The PDK used here is IHP SG13G2 with a modified .lib file: the timing, capacitance and power values were changed, while the .lef, .gds and wire RC files are unchanged. All results below are for the modified .lib, and differ from what the original PDK gives.

**src/rtl/matrix_stream_engine_if.sv**
```systemverilog
// Byte-stream interface of matrix_stream_engine: UART rx/tx handshake plus status flags.
interface matrix_stream_engine_if;
  logic [7:0] rx_data;
  logic       rx_valid;
  logic       tx_busy;
  logic [7:0] tx_data;
  logic       tx_start;
  logic [2:0] state;
  logic       busy;
  logic       err_size;
  logic       done;

  modport slave  (input  rx_data, rx_valid, tx_busy,
                  output tx_data, tx_start, state, busy, err_size, done);
  modport master (output rx_data, rx_valid, tx_busy,
                  input  tx_data, tx_start, state, busy, err_size, done);
endinterface

```
**src/rtl/matrix_stream_engine.sv**
```systemverilog
// Receives N, A, B over a byte stream, computes C = A x B with one MAC, streams C back LSB-first.
// Optional: define MSE_CHECKSUM_EN to append an XOR checksum byte after the result bytes.
module matrix_stream_engine #(
  parameter int MAX_N  = 4,
  parameter int DATA_W = 8,
  parameter int ACC_W  = 18
) (
  input  logic                   clk,
  input  logic                   rst_n,
  matrix_stream_engine_if.slave  bus
);
  localparam int RES_BYTES = (ACC_W + 7) / 8;
  localparam int NN_MAX    = MAX_N * MAX_N;
  localparam int IDX_W     = (NN_MAX > 1) ? $clog2(NN_MAX) : 1;
  localparam int N_W       = $clog2(MAX_N + 1);
  localparam int W2        = 2 * N_W;
  localparam int PW        = 2 * DATA_W;
  localparam int B_W       = (RES_BYTES > 1) ? $clog2(RES_BYTES) : 1;
  localparam logic [7:0]     MAX_N8    = 8'(MAX_N);
  localparam logic [B_W-1:0] BYTE_LAST = B_W'(RES_BYTES - 1);

  typedef enum logic [2:0] {
    IDLE = 3'd0, RX_A = 3'd1, RX_B = 3'd2, COMPUTE = 3'd3, SEND = 3'd4, SEND_WAIT = 3'd5
  } state_e;

  state_e           state_q, state_d;
  logic [N_W-1:0]   n_q, n_d, ci_q, ci_d, cj_q, cj_d, ck_q, ck_d;
  logic [IDX_W-1:0] k_q, k_d, elem_q, elem_d;
  logic [B_W-1:0]   byte_q, byte_d;
  logic [ACC_W-1:0] acc_q, acc_d;
  logic [7:0]       tx_data_q, tx_data_d, chk_q, chk_d;
  logic             tx_start_q, tx_start_d, err_q, err_d, done_q, done_d;
  logic             first_q, first_d, last_q, last_d, chk_ph_q, chk_ph_d;

  logic [DATA_W-1:0] a_mem [2**IDX_W];
  logic [DATA_W-1:0] b_mem [2**IDX_W];
  logic [ACC_W-1:0]  c_mem [2**IDX_W];

  logic                   a_we, b_we, c_we;
  logic [W2-1:0]          nn;
  logic [IDX_W-1:0]       nn_m1, a_idx, b_idx, c_idx;
  logic [N_W-1:0]         n_m1;
  logic [PW-1:0]          prod;
  logic [RES_BYTES*8-1:0] cword;
  logic [7:0]             res_byte;

  // Element addressing is row-major with the runtime N as the row stride.
  always_comb begin
    nn       = W2'(n_q) * W2'(n_q);
    nn_m1    = IDX_W'(nn - 1);
    n_m1     = n_q - N_W'(1);
    a_idx    = IDX_W'(W2'(ci_q) * W2'(n_q) + W2'(ck_q));
    b_idx    = IDX_W'(W2'(ck_q) * W2'(n_q) + W2'(cj_q));
    c_idx    = IDX_W'(W2'(ci_q) * W2'(n_q) + W2'(cj_q));
    prod     = PW'(a_mem[a_idx]) * PW'(b_mem[b_idx]);
    cword    = '0;
    cword[ACC_W-1:0] = c_mem[elem_q];
    res_byte = 8'(cword >> {byte_q, 3'b000});
  end

  always_comb begin
    state_d    = state_q;
    n_d        = n_q;
    k_d        = k_q;
    ci_d       = ci_q;
    cj_d       = cj_q;
    ck_d       = ck_q;
    acc_d      = acc_q;
    elem_d     = elem_q;
    byte_d     = byte_q;
    chk_d      = chk_q;
    chk_ph_d   = chk_ph_q;
    last_d     = last_q;
    first_d    = first_q;
    tx_data_d  = tx_data_q;
    tx_start_d = 1'b0;
    err_d      = 1'b0;
    done_d     = 1'b0;
    a_we       = 1'b0;
    b_we       = 1'b0;
    c_we       = 1'b0;
    unique case (state_q)
      IDLE: if (bus.rx_valid) begin
        if (bus.rx_data != 8'd0 && bus.rx_data <= MAX_N8) begin
          n_d     = N_W'(bus.rx_data);
          k_d     = '0;
          state_d = RX_A;
        end else begin
          err_d = 1'b1;
        end
      end
      RX_A: if (bus.rx_valid) begin
        a_we = 1'b1;
        if (k_q == nn_m1) begin
          k_d     = '0;
          state_d = RX_B;
        end else k_d = k_q + IDX_W'(1);
      end
      RX_B: if (bus.rx_valid) begin
        b_we = 1'b1;
        if (k_q == nn_m1) begin
          k_d     = '0;
          ci_d    = '0;
          cj_d    = '0;
          ck_d    = '0;
          state_d = COMPUTE;
        end else k_d = k_q + IDX_W'(1);
      end
      // N MAC cycles (ck=0..N-1) then one write-back cycle (ck=N) per element.
      COMPUTE: if (ck_q == n_q) begin
        c_we = 1'b1;
        ck_d = '0;
        if (cj_q == n_m1) begin
          cj_d = '0;
          if (ci_q == n_m1) begin
            ci_d     = '0;
            elem_d   = '0;
            byte_d   = '0;
            chk_d    = '0;
            chk_ph_d = 1'b0;
            last_d   = 1'b0;
            state_d  = SEND;
          end else ci_d = ci_q + N_W'(1);
        end else cj_d = cj_q + N_W'(1);
      end else begin
        acc_d = ((ck_q == '0) ? '0 : acc_q) + ACC_W'(prod);
        ck_d  = ck_q + N_W'(1);
      end
      SEND: if (!bus.tx_busy) begin
        tx_start_d = 1'b1;
        first_d    = 1'b1;
        state_d    = SEND_WAIT;
        if (chk_ph_q) begin
          tx_data_d = chk_q;
          last_d    = 1'b1;
        end else begin
          tx_data_d = res_byte;
          chk_d     = chk_q ^ res_byte;
          if (byte_q == BYTE_LAST) begin
            byte_d = '0;
            if (elem_q == nn_m1) begin
`ifdef MSE_CHECKSUM_EN
              chk_ph_d = 1'b1;
`else
              last_d = 1'b1;
`endif
            end else elem_d = elem_q + IDX_W'(1);
          end else byte_d = byte_q + B_W'(1);
        end
      end
      // The transmitter raises tx_busy a cycle after tx_start, so the first cycle is skipped.
      SEND_WAIT: if (first_q) begin
        first_d = 1'b0;
      end else if (!bus.tx_busy) begin
        if (last_q) begin
          done_d  = 1'b1;
          state_d = IDLE;
        end else state_d = SEND;
      end
      default: state_d = IDLE;
    endcase
  end

  always_ff @(posedge clk or negedge rst_n) begin
    if (!rst_n) begin
      state_q    <= IDLE;
      n_q        <= '0;
      k_q        <= '0;
      ci_q       <= '0;
      cj_q       <= '0;
      ck_q       <= '0;
      acc_q      <= '0;
      elem_q     <= '0;
      byte_q     <= '0;
      chk_q      <= '0;
      chk_ph_q   <= 1'b0;
      last_q     <= 1'b0;
      first_q    <= 1'b0;
      tx_data_q  <= '0;
      tx_start_q <= 1'b0;
      err_q      <= 1'b0;
      done_q     <= 1'b0;
    end else begin
      state_q    <= state_d;
      n_q        <= n_d;
      k_q        <= k_d;
      ci_q       <= ci_d;
      cj_q       <= cj_d;
      ck_q       <= ck_d;
      acc_q      <= acc_d;
      elem_q     <= elem_d;
      byte_q     <= byte_d;
      chk_q      <= chk_d;
      chk_ph_q   <= chk_ph_d;
      last_q     <= last_d;
      first_q    <= first_d;
      tx_data_q  <= tx_data_d;
      tx_start_q <= tx_start_d;
      err_q      <= err_d;
      done_q     <= done_d;
    end
  end

  always_ff @(posedge clk) begin
    if (a_we) a_mem[k_q] <= bus.rx_data[DATA_W-1:0];
    if (b_we) b_mem[k_q] <= bus.rx_data[DATA_W-1:0];
    if (c_we) c_mem[c_idx] <= acc_q;
  end

  assign bus.tx_data  = tx_data_q;
  assign bus.tx_start = tx_start_q;
  assign bus.state    = state_q;
  assign bus.busy     = (state_q != IDLE);
  assign bus.err_size = err_q;
  assign bus.done     = done_q;
endmodule
```
**src/flat_wrapper.sv**
```systemverilog
// flat-port wrapper written by rule: the top's interface ports become plain ports
module matrix_stream_engine_flat 
#(
  parameter int MAX_N  = 4,
  parameter int DATA_W = 8,
  parameter int ACC_W  = 18
)
  (clk, rst_n, bus_rx_data, bus_rx_valid, bus_tx_busy, bus_tx_data, bus_tx_start, bus_state, bus_busy, bus_err_size, bus_done);
  matrix_stream_engine_if bus_i ();
  input  logic clk;
  input  logic rst_n;
  input wire logic [$bits(bus_i.rx_data)-1:0] bus_rx_data;
  input wire logic [$bits(bus_i.rx_valid)-1:0] bus_rx_valid;
  input wire logic [$bits(bus_i.tx_busy)-1:0] bus_tx_busy;
  output wire logic [$bits(bus_i.tx_data)-1:0] bus_tx_data;
  output wire logic [$bits(bus_i.tx_start)-1:0] bus_tx_start;
  output wire logic [$bits(bus_i.state)-1:0] bus_state;
  output wire logic [$bits(bus_i.busy)-1:0] bus_busy;
  output wire logic [$bits(bus_i.err_size)-1:0] bus_err_size;
  output wire logic [$bits(bus_i.done)-1:0] bus_done;
  assign bus_i.rx_data = bus_rx_data;
  assign bus_i.rx_valid = bus_rx_valid;
  assign bus_i.tx_busy = bus_tx_busy;
  assign bus_tx_data = bus_i.tx_data;
  assign bus_tx_start = bus_i.tx_start;
  assign bus_state = bus_i.state;
  assign bus_busy = bus_i.busy;
  assign bus_err_size = bus_i.err_size;
  assign bus_done = bus_i.done;
  matrix_stream_engine #(.MAX_N(MAX_N), .DATA_W(DATA_W), .ACC_W(ACC_W)) u_core (.clk(clk), .rst_n(rst_n), .bus(bus_i));
endmodule
```
**config.mk**
```make
export PLATFORM = ihp-sg13g2
export DESIGN_NAME = matrix_stream_engine_flat
export DESIGN_NICKNAME = d
export VERILOG_FILES = /design/src/rtl/matrix_stream_engine_if.sv /design/src/rtl/matrix_stream_engine.sv /design/src/flat_wrapper.sv
export SDC_FILE = /design/constraint.sdc
export NUM_CORES = 1
export LEC_CHECK = 0
export BUFFER_PORTS_ARGS = -buffer_cell sg13g2_buf_2
export CORE_MARGIN = 20
export CORE_UTILIZATION = 55
export DETAILED_ROUTE_END_ITERATION = 7
export GPL_TIMING_DRIVEN = 0
export LIB_FILES = /design/modified/sg13g2_stdcell_typ_1p20V_25C.lib
export PLACE_DENSITY_LB_ADDON = 0.15
export SLEW_MARGIN = 10
export SYNTH_ARGS = -nofsm -noshare
export SYNTH_HDL_FRONTEND = slang
export SYNTH_SLANG_ARGS = --single-unit
```
**constraint.sdc**
```tcl
create_clock -name clk -period 5.3 [get_ports clk]
set_input_delay 1.06 -clock clk [delete_from_list [all_inputs] [get_ports clk]]
set_output_delay 1.06 -clock clk [all_outputs]
set_load 0.01 [all_outputs]
```
**ihp-sg13g2_excerpts/config.mk**
```make
# From ihp-sg13g2/config.mk (excerpt)
# The design's config.mk overrides what is set with ?=.
export DONT_USE_CELLS += \
sg13g2_lgcp_1 \
sg13g2_sighold \
sg13g2_slgcp_1 \
sg13g2_dfrbp_2
export CORE_MARGIN ?= 17.5
export PLACE_DENSITY ?= 0.65
export MIN_ROUTING_LAYER    ?= Metal2
export MAX_ROUTING_LAYER    ?= Metal5
```
**ihp-sg13g2_excerpts/tech.lef**
```lef
# From ihp-sg13g2/lef/sg13g2_tech.lef (excerpt)
LAYER Metal1
  TYPE ROUTING ;
  DIRECTION HORIZONTAL ;
  PITCH 0.42 ;
  WIDTH 0.16 ;
END Metal1
LAYER Metal2
  TYPE ROUTING ;
  DIRECTION VERTICAL ;
  PITCH 0.48 ;
  WIDTH 0.20 ;
END Metal2
LAYER Metal3
  TYPE ROUTING ;
  DIRECTION HORIZONTAL ;
  PITCH 0.42 ;
  WIDTH 0.20 ;
END Metal3
LAYER Metal4
  TYPE ROUTING ;
  DIRECTION VERTICAL ;
  PITCH 0.48 ;
  WIDTH 0.20 ;
END Metal4
LAYER Metal5
  TYPE ROUTING ;
  DIRECTION HORIZONTAL ;
  PITCH 0.42 ;
  WIDTH 0.20 ;
END Metal5
# From ihp-sg13g2/lef/sg13g2_stdcell.lef (excerpt)
SITE CoreSite
  CLASS CORE ;
  SIZE 0.48 BY 3.78 ;
END CoreSite
```
**ihp-sg13g2_excerpts/setRC.tcl**
```tcl
# From ihp-sg13g2/setRC.tcl (excerpt)
# Resistance in kohm and capacitance in pF, per um of wire. Final timing uses extracted values instead.
set_layer_rc -layer Metal2 -resistance 2.53519E-03 -capacitance 1.69121E-04
set_layer_rc -layer Metal3 -resistance 1.54329E-03 -capacitance 1.82832E-04
set_layer_rc -layer Metal4 -resistance 6.31424E-04 -capacitance 1.66454E-04
set_layer_rc -layer Metal5 -resistance 6.84051E-04 -capacitance 8.57431E-05
set_wire_rc -signal -resistance 2.07259E-03 -capacitance 1.73072E-04
set_wire_rc -clock -resistance 2.48603E-03 -capacitance 1.44812E-04
```
**ihp-sg13g2_excerpts/modified/cells.lib**
```liberty
/* modified .lib (not the original values) */
/* Excerpt of the modified library that the flow read. Cells: for some kinds of gate, the type with
   the most instances after synthesis of run 1. It also covers part of the worst setup path after
   layout of run 1. Delay tables are given for some arcs of that path, cut to the rows and columns
   near its slews and loads. Of an arc's conditions, only those that set its delay on the path are
   kept. Further tables are examples, with their first few index points only. Everything else is
   left out. */
/* /design/modified/sg13g2_stdcell_typ_1p20V_25C.lib (modified) */
library (sg13g2_stdcell_typ_1p20V_25C) {
  delay_model : table_lookup;
  capacitive_load_unit (1,pf);
  leakage_power_unit : "1pW";
  time_unit : "1ns";
  voltage_unit : "1V";
  nom_voltage : 1.2;
  power_lut_template (POWER_7x7ds1) {
    variable_1 : input_transition_time;
    variable_2 : total_output_net_capacitance;
  }
  lu_table_template (TIMING_DELAY_7x7ds1) {
    variable_1 : input_net_transition;
    variable_2 : total_output_net_capacitance;
  }
  power_lut_template (passive_POWER_7x1ds1) {
    variable_1 : input_transition_time;
  }
  cell (sg13g2_a21oi_1) {
    area : 9.072;
    cell_leakage_power : 60.6728;
    pin (Y) {
      direction : "output";
      function : "!((A1*A2)+B1)";
      timing () {
        related_pin : "A2";
        timing_sense : negative_unate;
        timing_type : combinational;
        cell_rise (TIMING_DELAY_7x7ds1) {
          index_1 ("0.0186, 0.0966, 0.174");
          index_2 ("0.001, 0.0234, 0.039");
          values ( \
            "0.0412091, 0.139838, 0.207598", \
            "0.0623434, 0.164728, 0.232594", \
            "0.075102, 0.185607, 0.254126" \
          );
        }
      }
    }
    pin (A1) {
      direction : "input";
      capacitance : 0.00277281;
    }
    pin (A2) {
      direction : "input";
      capacitance : 0.00280553;
    }
    pin (B1) {
      direction : "input";
      capacitance : 0.00264803;
    }
  }
  cell (sg13g2_and2_1) {
    area : 9.072;
    cell_leakage_power : 90.8226;
    pin (X) {
      direction : "output";
      function : "(A*B)";
      timing () {
        related_pin : "B";
        timing_sense : positive_unate;
        timing_type : combinational;
        cell_rise (TIMING_DELAY_7x7ds1) {
          index_1 ("0.0966, 0.174, 0.3294");
          index_2 ("0.001, 0.0234, 0.039");
          values ( \
            "0.0865147, 0.145702, 0.182801", \
            "0.104431, 0.164636, 0.201784", \
            "0.130274, 0.192625, 0.229707" \
          );
        }
      }
    }
    pin (A) {
      direction : "input";
      capacitance : 0.00244086;
    }
    pin (B) {
      direction : "input";
      capacitance : 0.00243468;
    }
  }
  cell (sg13g2_buf_1) {
    area : 7.2576;
    cell_leakage_power : 60.6744;
    pin (X) {
      direction : "output";
      function : "A";
    }
    pin (A) {
      direction : "input";
      capacitance : 0.002535;
    }
  }
  cell (sg13g2_buf_2) {
    area : 9.072;
    pin (X) {
      direction : "output";
      function : "A";
      timing () {
        related_pin : "A";
        timing_sense : positive_unate;
        timing_type : combinational;
        cell_fall (TIMING_DELAY_7x7ds1) {
          index_1 ("0.0186, 0.0966");
          index_2 ("0.001, 0.0468, 0.078");
          values ( \
            "0.0659315, 0.132373, 0.170322", \
            "0.105115, 0.172961, 0.211002" \
          );
        }
      }
    }
    pin (A) {
      direction : "input";
      capacitance : 0.00293357;
    }
  }
  cell (sg13g2_dfrbpq_1) {
    area : 48.9888;
    cell_leakage_power : 347.151;
    pin (Q) {
      direction : "output";
      function : "IQ";
      timing () {
        related_pin : "CLK";
        timing_sense : non_unate;
        timing_type : rising_edge;
        cell_rise (TIMING_DELAY_7x7ds1) {
          index_1 ("0.0186, 0.0966");
          index_2 ("0.001, 0.0234, 0.039");
          values ( \
            "0.198516, 0.281376, 0.336387", \
            "0.246231, 0.329822, 0.38498" \
          );
        }
      }
    }
    pin (CLK) {
      direction : "input";
      capacitance : 0.00276968;
      internal_power () {
        rise_power (passive_POWER_7x1ds1) {
          index_1 ("0.0186, 0.0966");
          values ( \
            "0.0109363, 0.0105539" \
          );
        }
      }
    }
    pin (D) {
      direction : "input";
      capacitance : 0.00141962;
    }
    pin (RESET_B) {
      direction : "input";
      capacitance : 0.00508666;
    }
    ff (IQ,IQN) {
      clear : "RESET_B'";
      clocked_on : "CLK";
      next_state : "D";
    }
  }
  cell (sg13g2_inv_1) {
    area : 5.4432;
    cell_leakage_power : 39.692;
    pin (Y) {
      direction : "output";
      function : "!(A)";
      timing () {
        related_pin : "A";
        timing_sense : negative_unate;
        timing_type : combinational;
        cell_rise (TIMING_DELAY_7x7ds1) {
          index_1 ("0.0186, 0.0966");
          index_2 ("0.001, 0.0234");
          values ( \
            "0.0201534, 0.083199", \
            "0.0390367, 0.124831" \
          );
        }
      }
    }
    pin (A) {
      direction : "input";
      capacitance : 0.00215059;
    }
  }
  cell (sg13g2_mux2_1) {
    area : 18.144;
    cell_leakage_power : 204.461;
    pin (X) {
      direction : "output";
      function : "(!S*A0)+(S*A1)";
      internal_power () {
        related_pin : "S";
        rise_power (POWER_7x7ds1) {
          index_1 ("0.0186, 0.0966");
          index_2 ("0.001, 0.0234");
          values ( \
            "0.00717065, 0.00747132", \
            "0.00709849, 0.00738392" \
          );
        }
      }
    }
    pin (A0) {
      direction : "input";
      capacitance : 0.00205761;
    }
    pin (A1) {
      direction : "input";
      capacitance : 0.00213461;
    }
    pin (S) {
      direction : "input";
      capacitance : 0.00373723;
    }
  }
  cell (sg13g2_mux4_1) {
    area : 38.1024;
    pin (X) {
      direction : "output";
      function : "(A0*(!S0*!S1))+(A1*(S0*!S1))+(A2*(!S0*S1))+(A3*(S0*S1))";
      timing () {
        related_pin : "S0";
        timing_sense : positive_unate;
        timing_type : combinational;
        when : "(!A2 * A3 * S1)";
        cell_rise (TIMING_DELAY_7x7ds1) {
          index_1 ("0.0966, 0.174, 0.3294");
          index_2 ("0.001, 0.0234, 0.039");
          values ( \
            "0.149102, 0.225171, 0.267535", \
            "0.17631, 0.253879, 0.296436", \
            "0.217068, 0.298366, 0.341217" \
          );
        }
      }
    }
    pin (A0) {
      direction : "input";
      capacitance : 0.00205898;
    }
    pin (A1) {
      direction : "input";
      capacitance : 0.00204221;
    }
    pin (A2) {
      direction : "input";
      capacitance : 0.00205798;
    }
    pin (A3) {
      direction : "input";
      capacitance : 0.00210368;
    }
    pin (S0) {
      direction : "input";
      capacitance : 0.0061041;
    }
    pin (S1) {
      direction : "input";
      capacitance : 0.00371336;
    }
  }
  cell (sg13g2_nand2_1) {
    area : 7.2576;
    cell_leakage_power : 34.9356;
    pin (Y) {
      direction : "output";
      function : "!(A*B)";
    }
    pin (A) {
      direction : "input";
      capacitance : 0.00251076;
    }
    pin (B) {
      direction : "input";
      capacitance : 0.00259096;
    }
  }
  cell (sg13g2_nand3_1) {
    area : 9.072;
    pin (Y) {
      direction : "output";
      function : "!(A*B*C)";
      timing () {
        related_pin : "B";
        timing_sense : negative_unate;
        timing_type : combinational;
        cell_fall (TIMING_DELAY_7x7ds1) {
          index_1 ("0.0186, 0.0966, 0.174");
          index_2 ("0.001, 0.0234");
          values ( \
            "0.0506491, 0.179211", \
            "0.0753359, 0.211912", \
            "0.0916151, 0.24188" \
          );
        }
      }
    }
    pin (A) {
      direction : "input";
      capacitance : 0.0025054;
    }
    pin (B) {
      direction : "input";
      capacitance : 0.00261826;
    }
    pin (C) {
      direction : "input";
      capacitance : 0.00259188;
    }
  }
  cell (sg13g2_nor2_1) {
    area : 7.2576;
    cell_leakage_power : 66.3388;
    pin (Y) {
      direction : "output";
      function : "!(A+B)";
    }
    pin (A) {
      direction : "input";
      capacitance : 0.00307109;
    }
    pin (B) {
      direction : "input";
      capacitance : 0.00294825;
    }
  }
  cell (sg13g2_nor4_2) {
    area : 21.7728;
    pin (Y) {
      direction : "output";
      function : "!(A+B+C+D)";
      timing () {
        related_pin : "A";
        timing_sense : negative_unate;
        timing_type : combinational;
        cell_fall (TIMING_DELAY_7x7ds1) {
          index_1 ("0.0186, 0.0966, 0.174");
          index_2 ("0.001, 0.0468");
          values ( \
            "0.0287402, 0.0875494", \
            "0.063845, 0.137255", \
            "0.0853563, 0.176546" \
          );
        }
      }
    }
    pin (A) {
      direction : "input";
      capacitance : 0.00581647;
    }
    pin (B) {
      direction : "input";
      capacitance : 0.00577433;
    }
    pin (C) {
      direction : "input";
      capacitance : 0.00572878;
    }
    pin (D) {
      direction : "input";
      capacitance : 0.00558931;
    }
  }
  cell (sg13g2_o21ai_1) {
    area : 9.072;
    cell_leakage_power : 86.1152;
    pin (Y) {
      direction : "output";
      function : "!((A1+A2)*B1)";
      timing () {
        related_pin : "A2";
        timing_sense : negative_unate;
        timing_type : combinational;
        cell_fall (TIMING_DELAY_7x7ds1) {
          index_1 ("0.174, 0.3294");
          index_2 ("0.001, 0.0234");
          values ( \
            "0.0511845, 0.134403", \
            "0.0614052, 0.166062" \
          );
        }
      }
    }
    pin (A1) {
      direction : "input";
      capacitance : 0.0034727;
    }
    pin (A2) {
      direction : "input";
      capacitance : 0.00344082;
    }
    pin (B1) {
      direction : "input";
      capacitance : 0.00330592;
    }
  }
  cell (sg13g2_or2_1) {
    area : 9.072;
    cell_leakage_power : 66.6391;
    pin (X) {
      direction : "output";
      function : "(A+B)";
    }
    pin (A) {
      direction : "input";
      capacitance : 0.00214781;
    }
    pin (B) {
      direction : "input";
      capacitance : 0.00199849;
    }
  }
  cell (sg13g2_or3_1) {
    area : 12.7008;
    pin (X) {
      direction : "output";
      function : "(A+B+C)";
      timing () {
        related_pin : "A";
        timing_sense : positive_unate;
        timing_type : combinational;
        cell_rise (TIMING_DELAY_7x7ds1) {
          index_1 ("0.0186, 0.0966");
          index_2 ("0.001, 0.0234, 0.039");
          values ( \
            "0.0574552, 0.117655, 0.156557", \
            "0.0938434, 0.154395, 0.193261" \
          );
        }
      }
    }
    pin (A) {
      direction : "input";
      capacitance : 0.00225698;
    }
    pin (B) {
      direction : "input";
      capacitance : 0.00219904;
    }
    pin (C) {
      direction : "input";
      capacitance : 0.00209068;
    }
  }
  cell (sg13g2_tiehi) {
    area : 7.2576;
    cell_leakage_power : 26.7104;
    pin (L_HI) {
      direction : "output";
      function : "1";
    }
  }
  cell (sg13g2_xnor2_1) {
    area : 14.5152;
    cell_leakage_power : 77.9068;
    pin (Y) {
      direction : "output";
      function : "!(A^B)";
      timing () {
        related_pin : "B";
        timing_sense : positive_unate;
        timing_type : combinational;
        when : "A";
        cell_rise (TIMING_DELAY_7x7ds1) {
          index_1 ("0.0186, 0.0966, 0.174");
          index_2 ("0.001, 0.0234, 0.039");
          values ( \
            "0.0524154, 0.10387, 0.136832", \
            "0.0772549, 0.12987, 0.163138", \
            "0.0936928, 0.146996, 0.180424" \
          );
        }
      }
      internal_power () {
        related_pin : "B";
        rise_power (POWER_7x7ds1) {
          index_1 ("0.0186, 0.0966");
          index_2 ("0.001, 0.0234");
          values ( \
            "0.00898877, 0.00895141", \
            "0.00860774, 0.00878589" \
          );
        }
      }
    }
    pin (A) {
      direction : "input";
      capacitance : 0.00584666;
    }
    pin (B) {
      direction : "input";
      capacitance : 0.00529184;
    }
  }
}
```
The following results are with the modified .lib, not the original.
== After elaboration in Yosys (flattened, before gate mapping) ==
Memory sizes are Yosys's and may differ from the RTL's.
Cells that the tools add are included.
Word-level totals
  bits of input ports: 12
  memories: 3
  bits in writable memories: 544
  register bits after elaboration: 56
Cells by class
  eq/ne operators: 27
  bitwise gates (word level): 2
  multiplexer cells: 73
  shift operators: 1
  multipliers: 4
  $add $sub $neg: 12
  $lt $le $gt $ge: 1
  reductions and logical operators: 22
Memory list
  u_core.c_mem: words 16, bits a word 18, read ports 1, clocked after memory_dff 0, wr ports 1, RTL line matrix_stream_engine.sv:37  | logic [ACC_W-1:0] c_mem [2**IDX_W];
  u_core.a_mem: words 16, bits a word 8, read ports 1, clocked after memory_dff 0, wr ports 1, RTL line matrix_stream_engine.sv:35  | logic [DATA_W-1:0] a_mem [2**IDX_W];
  u_core.b_mem: words 16, bits a word 8, read ports 1, clocked after memory_dff 0, wr ports 1, RTL line matrix_stream_engine.sv:36  | logic [DATA_W-1:0] b_mem [2**IDX_W];
Operators with widths (count)
  two-way mux 3 bit: 21
  two-way mux 4 bit: 10
  two-way mux 1 bit: 27
  adder 18 x 16 -> 18 bit: 1
  two-way mux 18 bit: 1
  != test 2 x 1 -> 1 bit (second input constant): 9
  case mux 3 bit (2 select lines): 3
  case mux 3 bit (6 select lines): 1
  right shift 18 x 5 -> 8 bit: 1
  multiplier 8 x 8 -> 16 bit: 1
  case mux 4 bit (2 select lines): 2
  != test 2 bit (second input constant): 7
  AND reduction 7 bit: 2
  adder 4 x 3 -> 4 bit: 3
  multiplier 3 x 3 -> 4 bit: 3
  AND reduction 12 bit: 1
  two-way mux 2 bit: 5
  AND reduction 5 bit: 2
  adder 3 x 1 -> 3 bit (second input constant): 3
  equality test 3 bit: 3
  adder 4 x 1 -> 4 bit (second input constant): 2
  equality test 4 bit: 2
  less-or-equal comparator 8 x 3 -> 1 bit (second input constant): 1
  AND reduction 4 bit: 2
  other kinds (18): 29

== Longest topological paths before layout ==
Gate-level depths: netlist of run 1.
  depth in word-level cells: 7
  depth in mapped cells: 34
  gate-level depth less buffers: 25

== Least setup slack after synthesis of run 1 ==
OpenSTA, ideal clock, no wires.
  kind: flip-flop to flip-flop
  from: reg u_core.ci_q[0]
  to: reg u_core.acc_q[16]
  stages on the path, launching flop included: 33
  path buffers: 8
  path slack: 1.781 ns
  data arrival time: 3.370 ns
  required time: 5.151 ns
  cells stage by stage: dfrbpq_1 -> buf_16 -> and2_1 -> buf_8 -> xnor2_1 -> buf_8 -> buf_4 -> mux2_1 -> mux2_1 -> mux4_1 -> mux2_2 -> buf_8 -> buf_16 -> xnor2_1 -> xnor2_1 -> or3_1 -> a221oi_1 -> a21oi_1 -> nor3_2 -> o21ai_1 -> buf_4 -> o21ai_1 -> a22oi_1 -> buf_4 -> a221oi_1 -> nor4_1 -> nor4_2 -> a221oi_1 -> o21ai_1 -> a21o_1 -> a21oi_1 -> or3_1 -> nand3_1
Between the ends
  longest elaborated chain between the ends: 5
RTL lines
  start, declared: RTL line matrix_stream_engine.sv:27  | logic [N_W-1:0] n_q, n_d, ci_q, ci_d, cj_q, cj_d, ck_q, ck_d;
  start signal, assigned: RTL line matrix_stream_engine.sv:187  | ci_q <= ci_d;
  multiplier 3 x 3 -> 4 bit: RTL line matrix_stream_engine.sv:52  | a_idx = IDX_W'(W2'(ci_q) * W2'(n_q) + W2'(ck_q));
  adder 4 x 3 -> 4 bit: RTL line matrix_stream_engine.sv:52
  memory (16 x 8 bit)
  multiplier 8 x 8 -> 16 bit: RTL line matrix_stream_engine.sv:55  | prod = PW'(a_mem[a_idx]) * PW'(b_mem[b_idx]);
  adder 18 x 16 -> 18 bit: RTL line matrix_stream_engine.sv:126  | acc_d = ((ck_q == '0) ? '0 : acc_q) + ACC_W'(prod);
  end signal, assigned: RTL line matrix_stream_engine.sv:172  | acc_q <= '0;
  end signal, assigned: RTL line matrix_stream_engine.sv:190  | acc_q <= acc_d;
  end, declared: RTL line matrix_stream_engine.sv:30  | logic [ACC_W-1:0] acc_q, acc_d;
Every way passes these cells.
A chain may end at the register's enable or synchronous reset.

== Final worst setup path of run 1 ==
  from: reg u_core.n_q[0]
  to: reg u_core.acc_q[16]
Between the ends
  longest elaborated chain between the ends: 5
  elaborated cells on any way between the ends: 11
RTL lines
  start, declared: RTL line matrix_stream_engine.sv:27
  start signal, assigned: RTL line matrix_stream_engine.sv:185  | n_q <= n_d;
  multiplier 3 x 3 -> 4 bit (on tied branches): RTL line matrix_stream_engine.sv:52, matrix_stream_engine.sv:53
  adder 4 x 3 -> 4 bit (on tied branches): RTL line matrix_stream_engine.sv:52, matrix_stream_engine.sv:53
  memory (16 x 8 bit) (on tied branches)
  multiplier 8 x 8 -> 16 bit: RTL line matrix_stream_engine.sv:55
  adder 18 x 16 -> 18 bit: RTL line matrix_stream_engine.sv:126
Several ways; a longest one is shown, not always the timed one.

== Cells and area after synthesis of run 1, for the excerpt's cell types ==
Cells by type
  mux2_1: count 669, area 12138.3 µm²
  dfrbpq_1: count 600, area 29393.3 µm²
  buf_1: count 214, area 1553.1 µm²
  nand2_1: count 211, area 1531.4 µm²
  o21ai_1: count 152, area 1378.9 µm²
  mux4_1: count 138, area 5258.1 µm²
  xnor2_1: count 121, area 1756.3 µm²
  nor2_1: count 102, area 740.3 µm²
  a21oi_1: count 74, area 671.3 µm²
  inv_1: count 46, area 250.4 µm²
  and2_1: count 41, area 372.0 µm²
  nand3_1: count 32, area 290.3 µm²
  buf_2: count 18, area 163.3 µm²
  or2_1: count 16, area 145.2 µm²
  or3_1: count 5, area 63.5 µm²
  nor4_2: count 1, area 21.8 µm²
  tiehi: count 1, area 7.3 µm²
  other types (27): count 322, area 4563.7 µm²
  all cells: count 2763, area 60298.5 µm²

== Worst setup path after layout of run 1, arc by arc ==
Extracted parasitics: loads include the wires, and delays are computed at the effective capacitance, not at the whole load.
Start of the path
  kind: flip-flop to flip-flop
  launch clock arrival: 0.3769 ns
Arc by arc
  dfrbpq_1: pins CLK -> Q, edge in and out rise -> rise, wire delay to the input 0.0000 ns, input transition 0.0275 ns, fanout 1, load capacitance 0.0211 pF, arc delay 0.2783 ns
  buf_16: pins A -> X, edge in and out rise -> rise, wire delay to the input 0.0003 ns, input transition 0.1181 ns, fanout 5, load capacitance 0.0436 pF, arc delay 0.1176 ns
  buf_16: pins A -> X, edge in and out rise -> rise, wire delay to the input 0.0004 ns, input transition 0.0312 ns, fanout 3, load capacitance 0.0136 pF, arc delay 0.0697 ns
  buf_2: pins A -> X, edge in and out rise -> rise, wire delay to the input 0.0001 ns, input transition 0.0195 ns, fanout 8, load capacitance 0.0540 pF, arc delay 0.1473 ns
  buf_16: pins A -> X, edge in and out rise -> rise, wire delay to the input 0.0004 ns, input transition 0.1257 ns, fanout 3, load capacitance 0.0173 pF, arc delay 0.1146 ns
  buf_1: pins A -> X, edge in and out rise -> rise, wire delay to the input 0.0003 ns, input transition 0.0254 ns, fanout 8, load capacitance 0.0327 pF, arc delay 0.1557 ns
  and2_1: pins B -> X, edge in and out rise -> rise, wire delay to the input 0.0003 ns, input transition 0.1499 ns, fanout 2, load capacitance 0.0106 pF, arc delay 0.1244 ns
  xnor2_1: pins B -> Y, edge in and out rise -> rise, wire delay to the input 0.0000 ns, input transition 0.0496 ns, fanout 1, load capacitance 0.0063 pF, arc delay 0.0746 ns
  buf_4: pins A -> X, edge in and out rise -> rise, wire delay to the input 0.0001 ns, input transition 0.0650 ns, fanout 5, load capacitance 0.0459 pF, arc delay 0.1429 ns
  buf_4: pins A -> X, edge in and out rise -> rise, wire delay to the input 0.0009 ns, input transition 0.0663 ns, fanout 3, load capacitance 0.0308 pF, arc delay 0.1304 ns
  buf_2: pins A -> X, edge in and out rise -> rise, wire delay to the input 0.0004 ns, input transition 0.0510 ns, fanout 8, load capacitance 0.0947 pF, arc delay 0.2240 ns
  mux4_1: pins S0 -> X, edge in and out rise -> rise, wire delay to the input 0.0003 ns, input transition 0.2140 ns, fanout 1, load capacitance 0.0168 pF, arc delay 0.2420 ns
  (+13 left out)
  a22oi_1: pins A2 -> Y, edge in and out fall -> rise, wire delay to the input 0.0000 ns, input transition 0.0301 ns, fanout 1, load capacitance 0.0066 pF, arc delay 0.0742 ns
  buf_4: pins A -> X, edge in and out rise -> rise, wire delay to the input 0.0001 ns, input transition 0.0707 ns, fanout 4, load capacitance 0.0278 pF, arc delay 0.1302 ns
  a221oi_1: pins B2 -> Y, edge in and out rise -> fall, wire delay to the input 0.0008 ns, input transition 0.0483 ns, fanout 3, load capacitance 0.0211 pF, arc delay 0.1116 ns
  nor4_2: pins B -> Y, edge in and out fall -> rise, wire delay to the input 0.0002 ns, input transition 0.1289 ns, fanout 1, load capacitance 0.0075 pF, arc delay 0.1854 ns
  nor4_2: pins A -> Y, edge in and out rise -> fall, wire delay to the input 0.0001 ns, input transition 0.1327 ns, fanout 1, load capacitance 0.0045 pF, arc delay 0.0801 ns
  buf_2: pins A -> X, edge in and out fall -> fall, wire delay to the input 0.0000 ns, input transition 0.0510 ns, fanout 3, load capacitance 0.0238 pF, arc delay 0.1151 ns
  a221oi_1: pins A2 -> Y, edge in and out fall -> rise, wire delay to the input 0.0008 ns, input transition 0.0528 ns, fanout 2, load capacitance 0.0156 pF, arc delay 0.1966 ns
  o21ai_1: pins A2 -> Y, edge in and out rise -> fall, wire delay to the input 0.0003 ns, input transition 0.1890 ns, fanout 2, load capacitance 0.0105 pF, arc delay 0.0884 ns
  a21o_1: pins A1 -> X, edge in and out fall -> fall, wire delay to the input 0.0001 ns, input transition 0.0602 ns, fanout 1, load capacitance 0.0069 pF, arc delay 0.0935 ns
  a21oi_1: pins A2 -> Y, edge in and out fall -> rise, wire delay to the input 0.0001 ns, input transition 0.0283 ns, fanout 2, load capacitance 0.0087 pF, arc delay 0.0779 ns
  or3_1: pins A -> X, edge in and out rise -> rise, wire delay to the input 0.0001 ns, input transition 0.0726 ns, fanout 1, load capacitance 0.0064 pF, arc delay 0.0972 ns
  nand3_1: pins B -> Y, edge in and out rise -> fall, wire delay to the input 0.0001 ns, input transition 0.0338 ns, fanout 1, load capacitance 0.0068 pF, arc delay 0.0892 ns
End of the path
  data arrival time: 5.1322 ns
  required time: 5.5170 ns
  path slack: 0.3848 ns

The following results are with the modified .lib, not the original.
==> results of run 1 <==
per-layer routing:
| metal | up-vias | share of wire, % |
|---|---|---|
| Metal1 | 11600 | - |
| Metal2 | 11200 | 55 |
| Metal3 | 842 | 39 |
| Metal4 | 4 | 5.7 |
| Metal5 | - | 0.035 |
flip-flops by register name (all words and copies together), names as in the netlist:
signal / flops
u_core.last_q: 1
u_core.bus.done: 1
u_core.ci_q: 3
u_core.c_mem: 288
u_core.b_mem: 128
u_core.a_mem: 128
u_core.bus.tx_data: 8
u_core.n_q: 3
u_core.bus.err_size: 1
u_core.cj_q: 3
u_core.elem_q: 4
u_core.bus.state: 3
u_core.ck_q: 3
u_core.acc_q: 18
u_core.byte_q: 2
u_core.k_q: 4
u_core.first_q: 1
u_core.bus.tx_start: 1
worst min path at each step:
stage | from | slack [ns] | depth (start not counted) | to
4_1_cts | u_core.c_mem[4][15] | 0.32 | 2 | u_core.c_mem[4][15]
3_3_place_gp | u_core.c_mem[13][0] | 0.31 | 2 | u_core.c_mem[13][0]
5_1_grt | u_core.c_mem[9][0] | 0.34 | 2 | u_core.c_mem[9][0]
6_report | u_core.c_mem[4][15] | 0.32 | 2 | u_core.c_mem[4][15]
2_1_floorplan | u_core.c_mem[11][8] | 0.30 | 2 | u_core.c_mem[11][8]
3_5_place_dp | u_core.c_mem[4][15] | 0.31 | 2 | u_core.c_mem[4][15]
tightest hold or removal path: stages (launching register included):
cell	delay (ns)
dfrbpq_1	0.22
nand2_1	0.04
o21ai_1	0.03
through the flow:
stage	power (uW)	util, %	instances
2_1_floorplan	12200	-	3306
3_3_place_gp	13500	59.9	3324
3_5_place_dp	14000	61.2	3516
4_1_cts	17200	65.3	3613
5_1_grt	18100	65.5	3623
6_report	17300	65.5	3623
power groups by stage:
stage	sequential [uW]	combinational (uW)	clock (uW)
floorplan	7020	5170	0
global placement	7070	6470	0
detailed placement	7100	6870	0
CTS	7040	6910	3300
global route	7080	7550	3460
finish	7040	6990	3300
logic make-up after synthesis:
group,Yosys count
simple gates,539
xor+xnor,157
other cells,1
mux,808
compound gates,301
flops,600
buf+inv,357
timing repair:
item | CTS | global route
pin swaps | 0 | 4
endpoints found under the hold margin | 0 | 0
setup buffers | 0 | 10
gates resized for setup | 2 | 16
hold buffers | 0 | 0
setup endpoints to repair | 3 | 5
cell type report:
type | instances | area [um^2]
clock buffers | 97 | 4400
fillers | 4895 | 37100
repair buffers | 220 | 1700
multi-input cells | 1805 | 27200
tie cells | 544 | 3950
inverters | 54 | 312
plain buffers | 303 | 3370
flip-flops and latches | 600 | 29400
Yosys cell counts:
cell / instances / area (um^2)
mux2_1: 669 / 12100
dfrbpq_1: 600 / 29400
buf_1: 214 / 1550
nand2_1: 211 / 1530
o21ai_1: 152 / 1380
mux4_1: 138 / 5260
xnor2_1: 121 / 1760
nor2_1: 102 / 740
a21oi_1: 74 / 671
inv_1: 46 / 250
and2_1: 41 / 372
xor2_1: 36 / 523
buf_8: 35 / 826
a22oi_1: 34 / 369
nand3_1: 32 / 290
buf_4: 26 / 377
nand2b_1: 25 / 227
nor3_1: 25 / 227
a21o_1: 20 / 254
a221oi_1: 18 / 261
buf_2: 18 / 163
nand2_2: 16 / 174
nor2b_1: 16 / 145
or2_1: 16 / 145
nand4_1: 13 / 142
buf_16: 10 / 454
nand3b_1: 9 / 114
inv_2: 7 / 50.8
nor4_1: 7 / 76.2
and3_1: 5 / 63.5
nor3_2: 5 / 81.6
or3_1: 5 / 63.5
nor2_2: 3 / 32.7
a21oi_2: 2 / 29.0
nor2b_2: 2 / 25.4
or4_1: 2 / 29.0
a21o_2: 1 / 14.5
and2_2: 1 / 10.9
and3_2: 1 / 12.7
and4_1: 1 / 14.5
inv_4: 1 / 10.9
mux2_2: 1 / 20.0
nor4_2: 1 / 21.8
tiehi: 1 / 7.26
cell usage in the layout, fill, tap and decap left out, types with 13 or more instances in the layout:
cell type    n
mux2_1     669
dfrbpq_1   600
tiehi      544
buf_1      400
nand2_1    211
o21ai_1    152
mux4_1     138
xnor2_1    121
buf_16     107
nor2_1     102
a21oi_1     73
buf_2       48
inv_1       46
and2_1      41
buf_8       37
xor2_1      36
a22oi_1     34
nand3_1     32
buf_4       28
nand2b_1    25
nor3_1      25
a21o_1      20
a221oi_1    18
nor2b_1     16
or2_1       16
nand2_2     16
nand4_1     13
==> results.sh, run 1 <==
export IMPL_status="finished with violations"
export IMPL_violations="fanout limit"
export IMPL_power_switching_uw=5340
export IMPL_synth_compound_area_share_pct=4.94
export IMPL_yosysWarningCount=1
export IMPL_dr_total_vias=23600
export IMPL_synth_xor_area_share_pct=3.78
export IMPL_drv_fanout=1
export IMPL_numCtsBuffers=92
export IMPL_synthMuxAreaShare_pct=28.9
export IMPL_worstPathArrival_ns=5.13
export IMPL_skew_ns=0.0124
export IMPL_dr_wl_metal4_mm=7.34
export IMPL_antenna_left=0
export IMPL_first_global_vias=23700
export IMPL_metal4_usage_pct=0.718
export IMPL_num_antenna_cells=0
export IMPL_core_area_um2=108000
export IMPL_dpl_hpwl_mm=102
export IMPL_die_y_um=371
export IMPL_endpoint_kind="flip-flop"
export IMPL_slowest_stage="dfrbpq_1"
export IMPL_wirelength_mm=130
export IMPL_tightest_slew_ns=0.620
export IMPL_nets=3632
export IMPL_finalCritPeriodShare_pct=92.7
export IMPL_setup_violations=0
export IMPL_ir_drop_v=0.0116
export IMPL_whs_ns=0.323
export IMPL_netlist_instances=2763
export IMPL_metal3WireLength_mm=50.9
export IMPL_cpPeakStageDelay_ns=0.28
export IMPL_wl_metal2_mm=71.3
export IMPL_initial_core_util_pct=56.1
export IMPL_critPathKind="reg -> reg"
export IMPL_tritoncts="built"
export IMPL_synth_seq_area_share_pct=48.7
export IMPL_gp_congestion=0.466
export IMPL_comb_power_share_pct=40.3
export IMPL_worstRegToRegCells=36
export IMPL_tns_ns=0
export IMPL_maxSlewHeadroom_pct=75.3
export IMPL_antenna_found_initial=0
export IMPL_cp_endpoint="u_core.acc_q[16]"
export IMPL_wl_per_cell_um=35.8
export IMPL_vias_per_cell=6.51
export IMPL_startpoint="u_core.n_q[0]"
export IMPL_grtUsagemetal2_pct=32.5
export IMPL_ctsHtreeMaxLevel=4
export IMPL_placed_area_um2=65800
export IMPL_crit_buf_inv=14
export IMPL_slew_violations=0
export IMPL_drc=0
export IMPL_ys_ff_latch=600
export IMPL_seqPwrFrac_pct=40.6
export IMPL_cp_required_ns=5.52
export IMPL_drive_gt1_share_pct=7.29
export IMPL_cap_violations=0
export IMPL_grt_overflow_total=0
export IMPL_r2r_start="u_core.n_q[0]"
export IMPL_hold_viol_final=0
export IMPL_p_leak_uw=1.46
export IMPL_synth_avg_cell_area_um2=21.8
export IMPL_grt_max_degree=17
export IMPL_finalInstanceArea_um2=70400
export IMPL_n_tap_cell=0
export IMPL_synth_simple_area_share_pct=7.53
export IMPL_pin_count=27
export IMPL_yosysUniqueCellTypes=44
export IMPL_clk_path_buf_depth=3
export IMPL_switching_share_pct=30.8
export IMPL_insertion_delay_ns=0.39
export IMPL_die_area_um2=138000
export IMPL_rsz0062_at_grt="no"
export IMPL_power_density_nw_per_um2=246
export IMPL_root_buffer="buf_16"
export IMPL_max_clock_freq_mhz=203
export IMPL_min_path_type="reg -> reg"
export IMPL_synth_comb_area_leader="multiplexers"
export IMPL_dp_slack_ns=-0.143
export IMPL_busiest_layer="Metal2"
export IMPL_area_growth_pct=16.7
export IMPL_cp_depth=36
export IMPL_reg2reg_slack_ns=0.38
export IMPL_finalCriticalPeriod_ns=4.92
export IMPL_cp_max_fo=8
export IMPL_dr_pass1_iters=5
export IMPL_syn_area_um2=60300
export IMPL_path_clk_slew_ns=0.03
export IMPL_drt_iter0_drc=1653
export IMPL_timing_rr_end="u_core.acc_q[16]"
export IMPL_cp_start_kind="flip-flop"
export IMPL_rows=86
export IMPL_die_w_um=371
export IMPL_io_buffers=18
export IMPL_grt_util_metal3_pct=17.2
export IMPL_cts_sinks=600
export IMPL_grt_pass1_wl_mm=190
export IMPL_p_int_uw=12000
export IMPL_crit_family="buffers and inverters"
export IMPL_clkPwrFrac_pct=19.0
export IMPL_gr_usage_all_layers_pct=12.2
export IMPL_worst_slack_ns=0.385
(Power assumes the default switching activity.)
==> inputs of run 2 (changes only) <==
- CAP_MARGIN: default -> 10
- clock period: 5.3 -> 4.2 ns (I/O delays scaled with it)
The following results are with the modified .lib, not the original.
==> results.sh, run 2 (same netlist as run 1, synthesis figures left out) <==
export IMPL_insertion_delay_ns=0.39
export IMPL_area_growth_pct=18.8
export IMPL_min_path_type="reg -> reg"
export IMPL_p_int_uw=15700
export IMPL_endpoint_kind="flip-flop"
export IMPL_largest_reg_flops=288
export IMPL_maxSlewHeadroom_pct=75.4
export IMPL_hp_start="u_core.c_mem[4][15]"
export IMPL_reg2reg_slack_ns=-0.21
export IMPL_tritoncts="built"
export IMPL_io_buffers=18
export IMPL_first_global_vias=23900
export IMPL_violations="fanout limit, setup timing"
export IMPL_die_y_um=371
export IMPL_gp_congestion=0.466
export IMPL_num_antenna_cells=0
export IMPL_antenna_found_initial=0
export IMPL_slew_violations=0
export IMPL_final_cell_mix="mux2_1 (669), dfrbpq_1 (597), tiehi (544)"
export IMPL_clkPwrFrac_pct=18.3
export IMPL_p_leak_uw=1.45
export IMPL_numCtsBuffers=92
export IMPL_seqPwrFrac_pct=39.1
export IMPL_rows=86
export IMPL_pin_count=27
export IMPL_wirelength_mm=132
export IMPL_vias_per_cell=6.48
export IMPL_worst_slack_ns=-0.214
export IMPL_drv_fanout=1
export IMPL_cap_violations=0
export IMPL_path_clk_slew_ns=0.03
export IMPL_die_w_um=371
export IMPL_grt_max_degree=17
export IMPL_top_register="u_core.c_mem"
export IMPL_finalCriticalPeriod_ns=4.41
export IMPL_antenna_left=0
export IMPL_cpPeakStageDelay_ns=0.30
export IMPL_wl_per_cell_um=35.7
export IMPL_critPathKind="reg -> reg"
export IMPL_initial_core_util_pct=56.1
export IMPL_r2r_start="u_core.n_q[0]"
export IMPL_skew_ns=0.0138
export IMPL_cts_sinks=600
export IMPL_cp_max_fo=8
export IMPL_ctsHtreeMaxLevel=4
export IMPL_finalCritPeriodShare_pct=105
export IMPL_worstRegToRegCells=36
export IMPL_dr_total_vias=23900
export IMPL_max_clock_freq_mhz=227
export IMPL_whs_ns=0.323
export IMPL_drive_gt1_share_pct=8.82
export IMPL_status="finished with violations"
export IMPL_cp_required_ns=4.43
export IMPL_worstPathArrival_ns=4.64
export IMPL_cp_start_kind="flip-flop"
export IMPL_gr_usage_all_layers_pct=12.3
export IMPL_clk_path_buf_depth=3
export IMPL_crit_top_cell="buf_8"
export IMPL_min_path_cells=2
export IMPL_setup_violations=5
export IMPL_nets=3695
export IMPL_core_area_um2=108000
export IMPL_root_buffer="buf_16"
export IMPL_tightest_slew_ns=0.616
export IMPL_hold_viol_final=0
export IMPL_tns_ns=-0.652
export IMPL_n_tap_cell=0
export IMPL_grt_pass1_wl_mm=193
export IMPL_dpl_hpwl_mm=102
export IMPL_comb_power_share_pct=42.6
export IMPL_switching_share_pct=31.0
export IMPL_die_area_um2=138000
export IMPL_layout_commonest_cell="mux2_1"
export IMPL_ir_drop_v=0.00981
export IMPL_power_density_nw_per_um2=317
export IMPL_slowest_stage="mux4_1"
export IMPL_holdPathEnd="u_core.c_mem[4][15]"
export IMPL_rsz0062_at_grt="yes"
export IMPL_power_switching_uw=7040
export IMPL_drt_iter0_drc=1524
export IMPL_reg_top3="u_core.c_mem: 288 flops, u_core.a_mem: 128 flops, u_core.b_mem: 128 flops"
export IMPL_grt_overflow_total=0
export IMPL_timing_rr_end="u_core.acc_q[17]"
export IMPL_dr_pass1_iters=5
export IMPL_drc=0
run 2: worst max path at each step:
stage / from / to / slack (ns) / cells after the start
after floorplan: u_core.ci_q[0] / u_core.acc_q[16] / 0.68 / 32
after global placement: u_core.n_q[0] / u_core.acc_q[17] / 0.02 / 32
after detailed placement: u_core.ci_q[0] / u_core.acc_q[16] / -1.24 / 36
after CTS: u_core.ci_q[0] / u_core.acc_q[16] / -0.21 / 36
after global routing: u_core.ci_q[0] / u_core.acc_q[16] / -0.46 / 36
final: u_core.n_q[0] / u_core.acc_q[17] / -0.21 / 36
run 2: routing by layer:
layer / global-route usage [%] / routed length [um] / vias up
Metal5: 0 / 93 / -
Metal1: - / - / 11700
Metal4: 0.865 / 8180 / 10
Metal3: 17.3 / 51400 / 858
Metal2: 32.8 / 72000 / 11300
run 2: power groups by stage:
stage | sequential (uW) | clock, uW | combinational [uW]
3_5_place_dp | 8960 | 0 | 8670
4_1_cts | 8890 | 4160 | 9290
3_3_place_gp | 8920 | 0 | 8170
5_1_grt | 8940 | 4360 | 10400
2_1_floorplan | 8860 | 0 | 6530
6_report | 8890 | 4150 | 9680
run 2: timing repair:
action                     in CTS  in global routing
hold buffers                    0                  0
pin swaps                      33                 41
setup buffers                  59                 38
setup endpoints to repair      13                  8
resized for setup             111                 49
cloned                          0                  0
run 2: through the flow:
| step | utilization, % | setup slack, ns | instance area [um^2] | cells | power [uW] |
|---|---|---|---|---|---|
| after floorplan | - | 0.681 | 64200 | 3306 | 15400 |
| after global placement | 59.9 | 0.0223 | 64400 | 3324 | 17100 |
| after detailed placement | 61.2 | -1.24 | 65800 | 3516 | 17600 |
| after CTS | 66.2 | -0.214 | 71200 | 3666 | 22300 |
| after global routing | 66.7 | -0.455 | 71700 | 3686 | 23700 |
| final | 66.7 | -0.214 | 71700 | 3686 | 22700 |
run 2: critical path, delay by kind of cell (launching register included):
kind / cells / cell delay, ns
buffers and inverters: 14 / 1.45
AND/OR/NAND/NOR: 10 / 0.84
AO/OA/AOI/OAI: 6 / 0.74
multiplexers: 2 / 0.53
XOR/XNOR: 4 / 0.43
flip-flops: 1 / 0.26
run 2: final cells by class:
cell class | count | area (um^2)
fillers | 4793 | 35900
flip-flops and latches | 600 | 29400
multi-input cells | 1805 | 27300
clock buffers | 97 | 4400
tie cells | 544 | 3950
plain buffers | 294 | 3350
repair buffers | 292 | 2940
inverters | 54 | 312
==> inputs of run 3 (changes only) <==
- RECOVER_POWER: default -> 25
- SLEW_MARGIN: 10 -> default
The following results are with the modified .lib, not the original.
==> results.sh, run 3 (same netlist as run 1, synthesis figures left out) <==
export IMPL_cp_start_kind="flip-flop"
export IMPL_wirelength_mm=132
export IMPL_metal3WireLength_mm=51.3
export IMPL_cap_violations=0
export IMPL_drc=0
export IMPL_skew_ns=0.0125
export IMPL_cts_sinks=600
export IMPL_first_global_vias=23900
export IMPL_critPathKind="reg -> reg"
export IMPL_endpoint_kind="flip-flop"
export IMPL_r2r_start="u_core.n_q[0]"
export IMPL_reg2reg_slack_ns=-0.22
export IMPL_grt_max_degree=17
export IMPL_numCtsBuffers=92
export IMPL_violations="fanout limit, setup timing"
export IMPL_final_cell_mix="mux2_1 (669), dfrbpq_1 (597), tiehi (544)"
export IMPL_largest_reg_flops=288
export IMPL_die_y_um=371
export IMPL_drv_fanout=1
export IMPL_finalCriticalPeriod_ns=4.42
export IMPL_insertion_delay_ns=0.38
export IMPL_crit_top_cell="buf_8"
export IMPL_rsz0062_at_grt="yes"
export IMPL_cp_required_ns=4.43
export IMPL_cts_hold_buf=0
export IMPL_layout_commonest_cell="mux2_1"
export IMPL_multi_input_area_um2=27300
export IMPL_die_area_um2=138000
export IMPL_dpl_cell_count=3516
export IMPL_min_path_cells=2
export IMPL_gr_usage_all_layers_pct=12.3
export IMPL_grt_pass1_wl_mm=193
export IMPL_power_density_nw_per_um2=317
export IMPL_pin_count=27
export IMPL_fillers=4802
export IMPL_worstRegToRegCells=36
export IMPL_status="finished with violations"
export IMPL_initial_core_util_pct=56.1
export IMPL_wl_per_cell_um=35.7
export IMPL_top_register="u_core.c_mem"
export IMPL_hold_viol_final=0
export IMPL_grt_util_metal3_pct=17.3
export IMPL_timing_rr_end="u_core.acc_q[17]"
export IMPL_ctsHtreeMaxLevel=4
export IMPL_worst_slack_ns=-0.217
export IMPL_n_tap_cell=0
export IMPL_core_area_um2=108000
export IMPL_num_antenna_cells=0
export IMPL_vias_per_cell=6.49
export IMPL_cp_max_fo=8
export IMPL_path_clk_slew_ns=0.03
export IMPL_tightest_slew_ns=0.632
export IMPL_grtUsagemetal2_pct=32.8
export IMPL_dr_total_vias=23900
export IMPL_fin_cells=3686
export IMPL_setup_violations=5
export IMPL_slowest_stage="mux4_1"
export IMPL_worstPathArrival_ns=4.65
export IMPL_reg_top3="u_core.c_mem: 288 flops, u_core.a_mem: 128 flops, u_core.b_mem: 128 flops"
export IMPL_min_path_type="reg -> reg"
export IMPL_hp_start="u_core.c_mem[4][15]"
export IMPL_rows=86
export IMPL_tritoncts="built"
export IMPL_root_buffer="buf_16"
export IMPL_holdPathEnd="u_core.c_mem[4][15]"
export IMPL_p_leak_uw=1.44
export IMPL_cpPeakStageDelay_ns=0.30
export IMPL_final_seq_area_um2=29400
export IMPL_whs_ns=0.323
export IMPL_drt_iter0_drc=1527
export IMPL_grt_overflow_total=0
export IMPL_dpl_hpwl_mm=102
export IMPL_clk_path_buf_depth=3
export IMPL_die_w_um=371
export IMPL_max_clock_freq_mhz=226
export IMPL_wl_metal2_mm=72.2
export IMPL_slew_violations=0
export IMPL_ir_drop_v=0.00984
export IMPL_drive_gt1_share_pct=8.41
export IMPL_area_growth_pct=18.8
export IMPL_maxSlewHeadroom_pct=74.8
export IMPL_dr_wl_metal4_mm=8.04
export IMPL_gp_congestion=0.466
export IMPL_antenna_left=0
export IMPL_finalCritPeriodShare_pct=105
export IMPL_metal4_usage_pct=0.865
export IMPL_nets=3695
export IMPL_antenna_found_initial=0
export IMPL_io_buffers=18
export IMPL_busiest_layer="Metal2"
export IMPL_dr_pass1_iters=5
## run 3: cell count changes in the layout (fill, tap and decap cells not counted)
cell,delta
buf_2,-15
buf_1,+15
## run 3: area by class of cell
type	instances	share of cell area, %
multi-input cells	1805	38.1
repair buffers	292	4.06
plain buffers	294	4.68
clock buffers	97	6.14
inverters	54	0.436
flip-flops and latches	600	41.0
tie cells	544	5.51
## run 3: power breakdown
group          total [uW]  internal (uW)  switching, uW
clock                4150           2350           1810
sequential           8890           8670            222
combinational        9670           4670           5000
total               22700          15700           7030
## run 3: timing repair
item / 4_1_cts / 5_1_grt
pin swaps: 33 / 41
cloned: 0 / 0
endpoints found under the setup margin: 13 / 8
setup buffers: 59 / 38
gates resized for setup: 111 / 49
## run 3: worst max-delay path by stage
stage | startpoint | to | slack [ns] | depth (start not counted)
2_1_floorplan | u_core.ci_q[0] | u_core.acc_q[16] | 0.68 | 32
3_3_place_gp | u_core.n_q[0] | u_core.acc_q[17] | 0.02 | 32
3_5_place_dp | u_core.ci_q[0] | u_core.acc_q[16] | -1.24 | 36
4_1_cts | u_core.ci_q[0] | u_core.acc_q[16] | -0.21 | 36
5_1_grt | u_core.ci_q[0] | u_core.acc_q[16] | -0.46 | 36
6_report | u_core.n_q[0] | u_core.acc_q[17] | -0.22 | 36
## run 3: routing by layer
layer / share of wire (%) / vias up
Metal5: 0.0091 / -
Metal2: 55 / 11300
Metal4: 6.1 / 4
Metal3: 39 / 894
Metal1: - / 11700
## run 3: metrics by stage
| step | cell area [um^2] | util, % | setup TNS (ns) | power (uW) | worst slack (ns) |
|---|---|---|---|---|---|
| after floorplan | 64200 | - | 0 | 15400 | 0.681 |
| after global placement | 64400 | 59.9 | 0 | 17100 | 0.0223 |
| after detailed placement | 65800 | 61.2 | -8.96 | 17600 | -1.24 |
| after CTS | 71200 | 66.2 | -0.603 | 22300 | -0.214 |
| after global routing | 71600 | 66.6 | -1.95 | 23700 | -0.455 |
| final | 71600 | 66.6 | -0.653 | 22700 | -0.217 |
## run 3: worst max-delay path, delay by kind of cell, from the launching register on
| family | cells | cell delay, ns |
|---|---|---|
| buf+inv | 14 | 1.46 |
| simple gates | 10 | 0.84 |
| compound gates | 6 | 0.76 |
| mux | 2 | 0.53 |
| xor+xnor | 4 | 0.43 |
| flops | 1 | 0.26 |
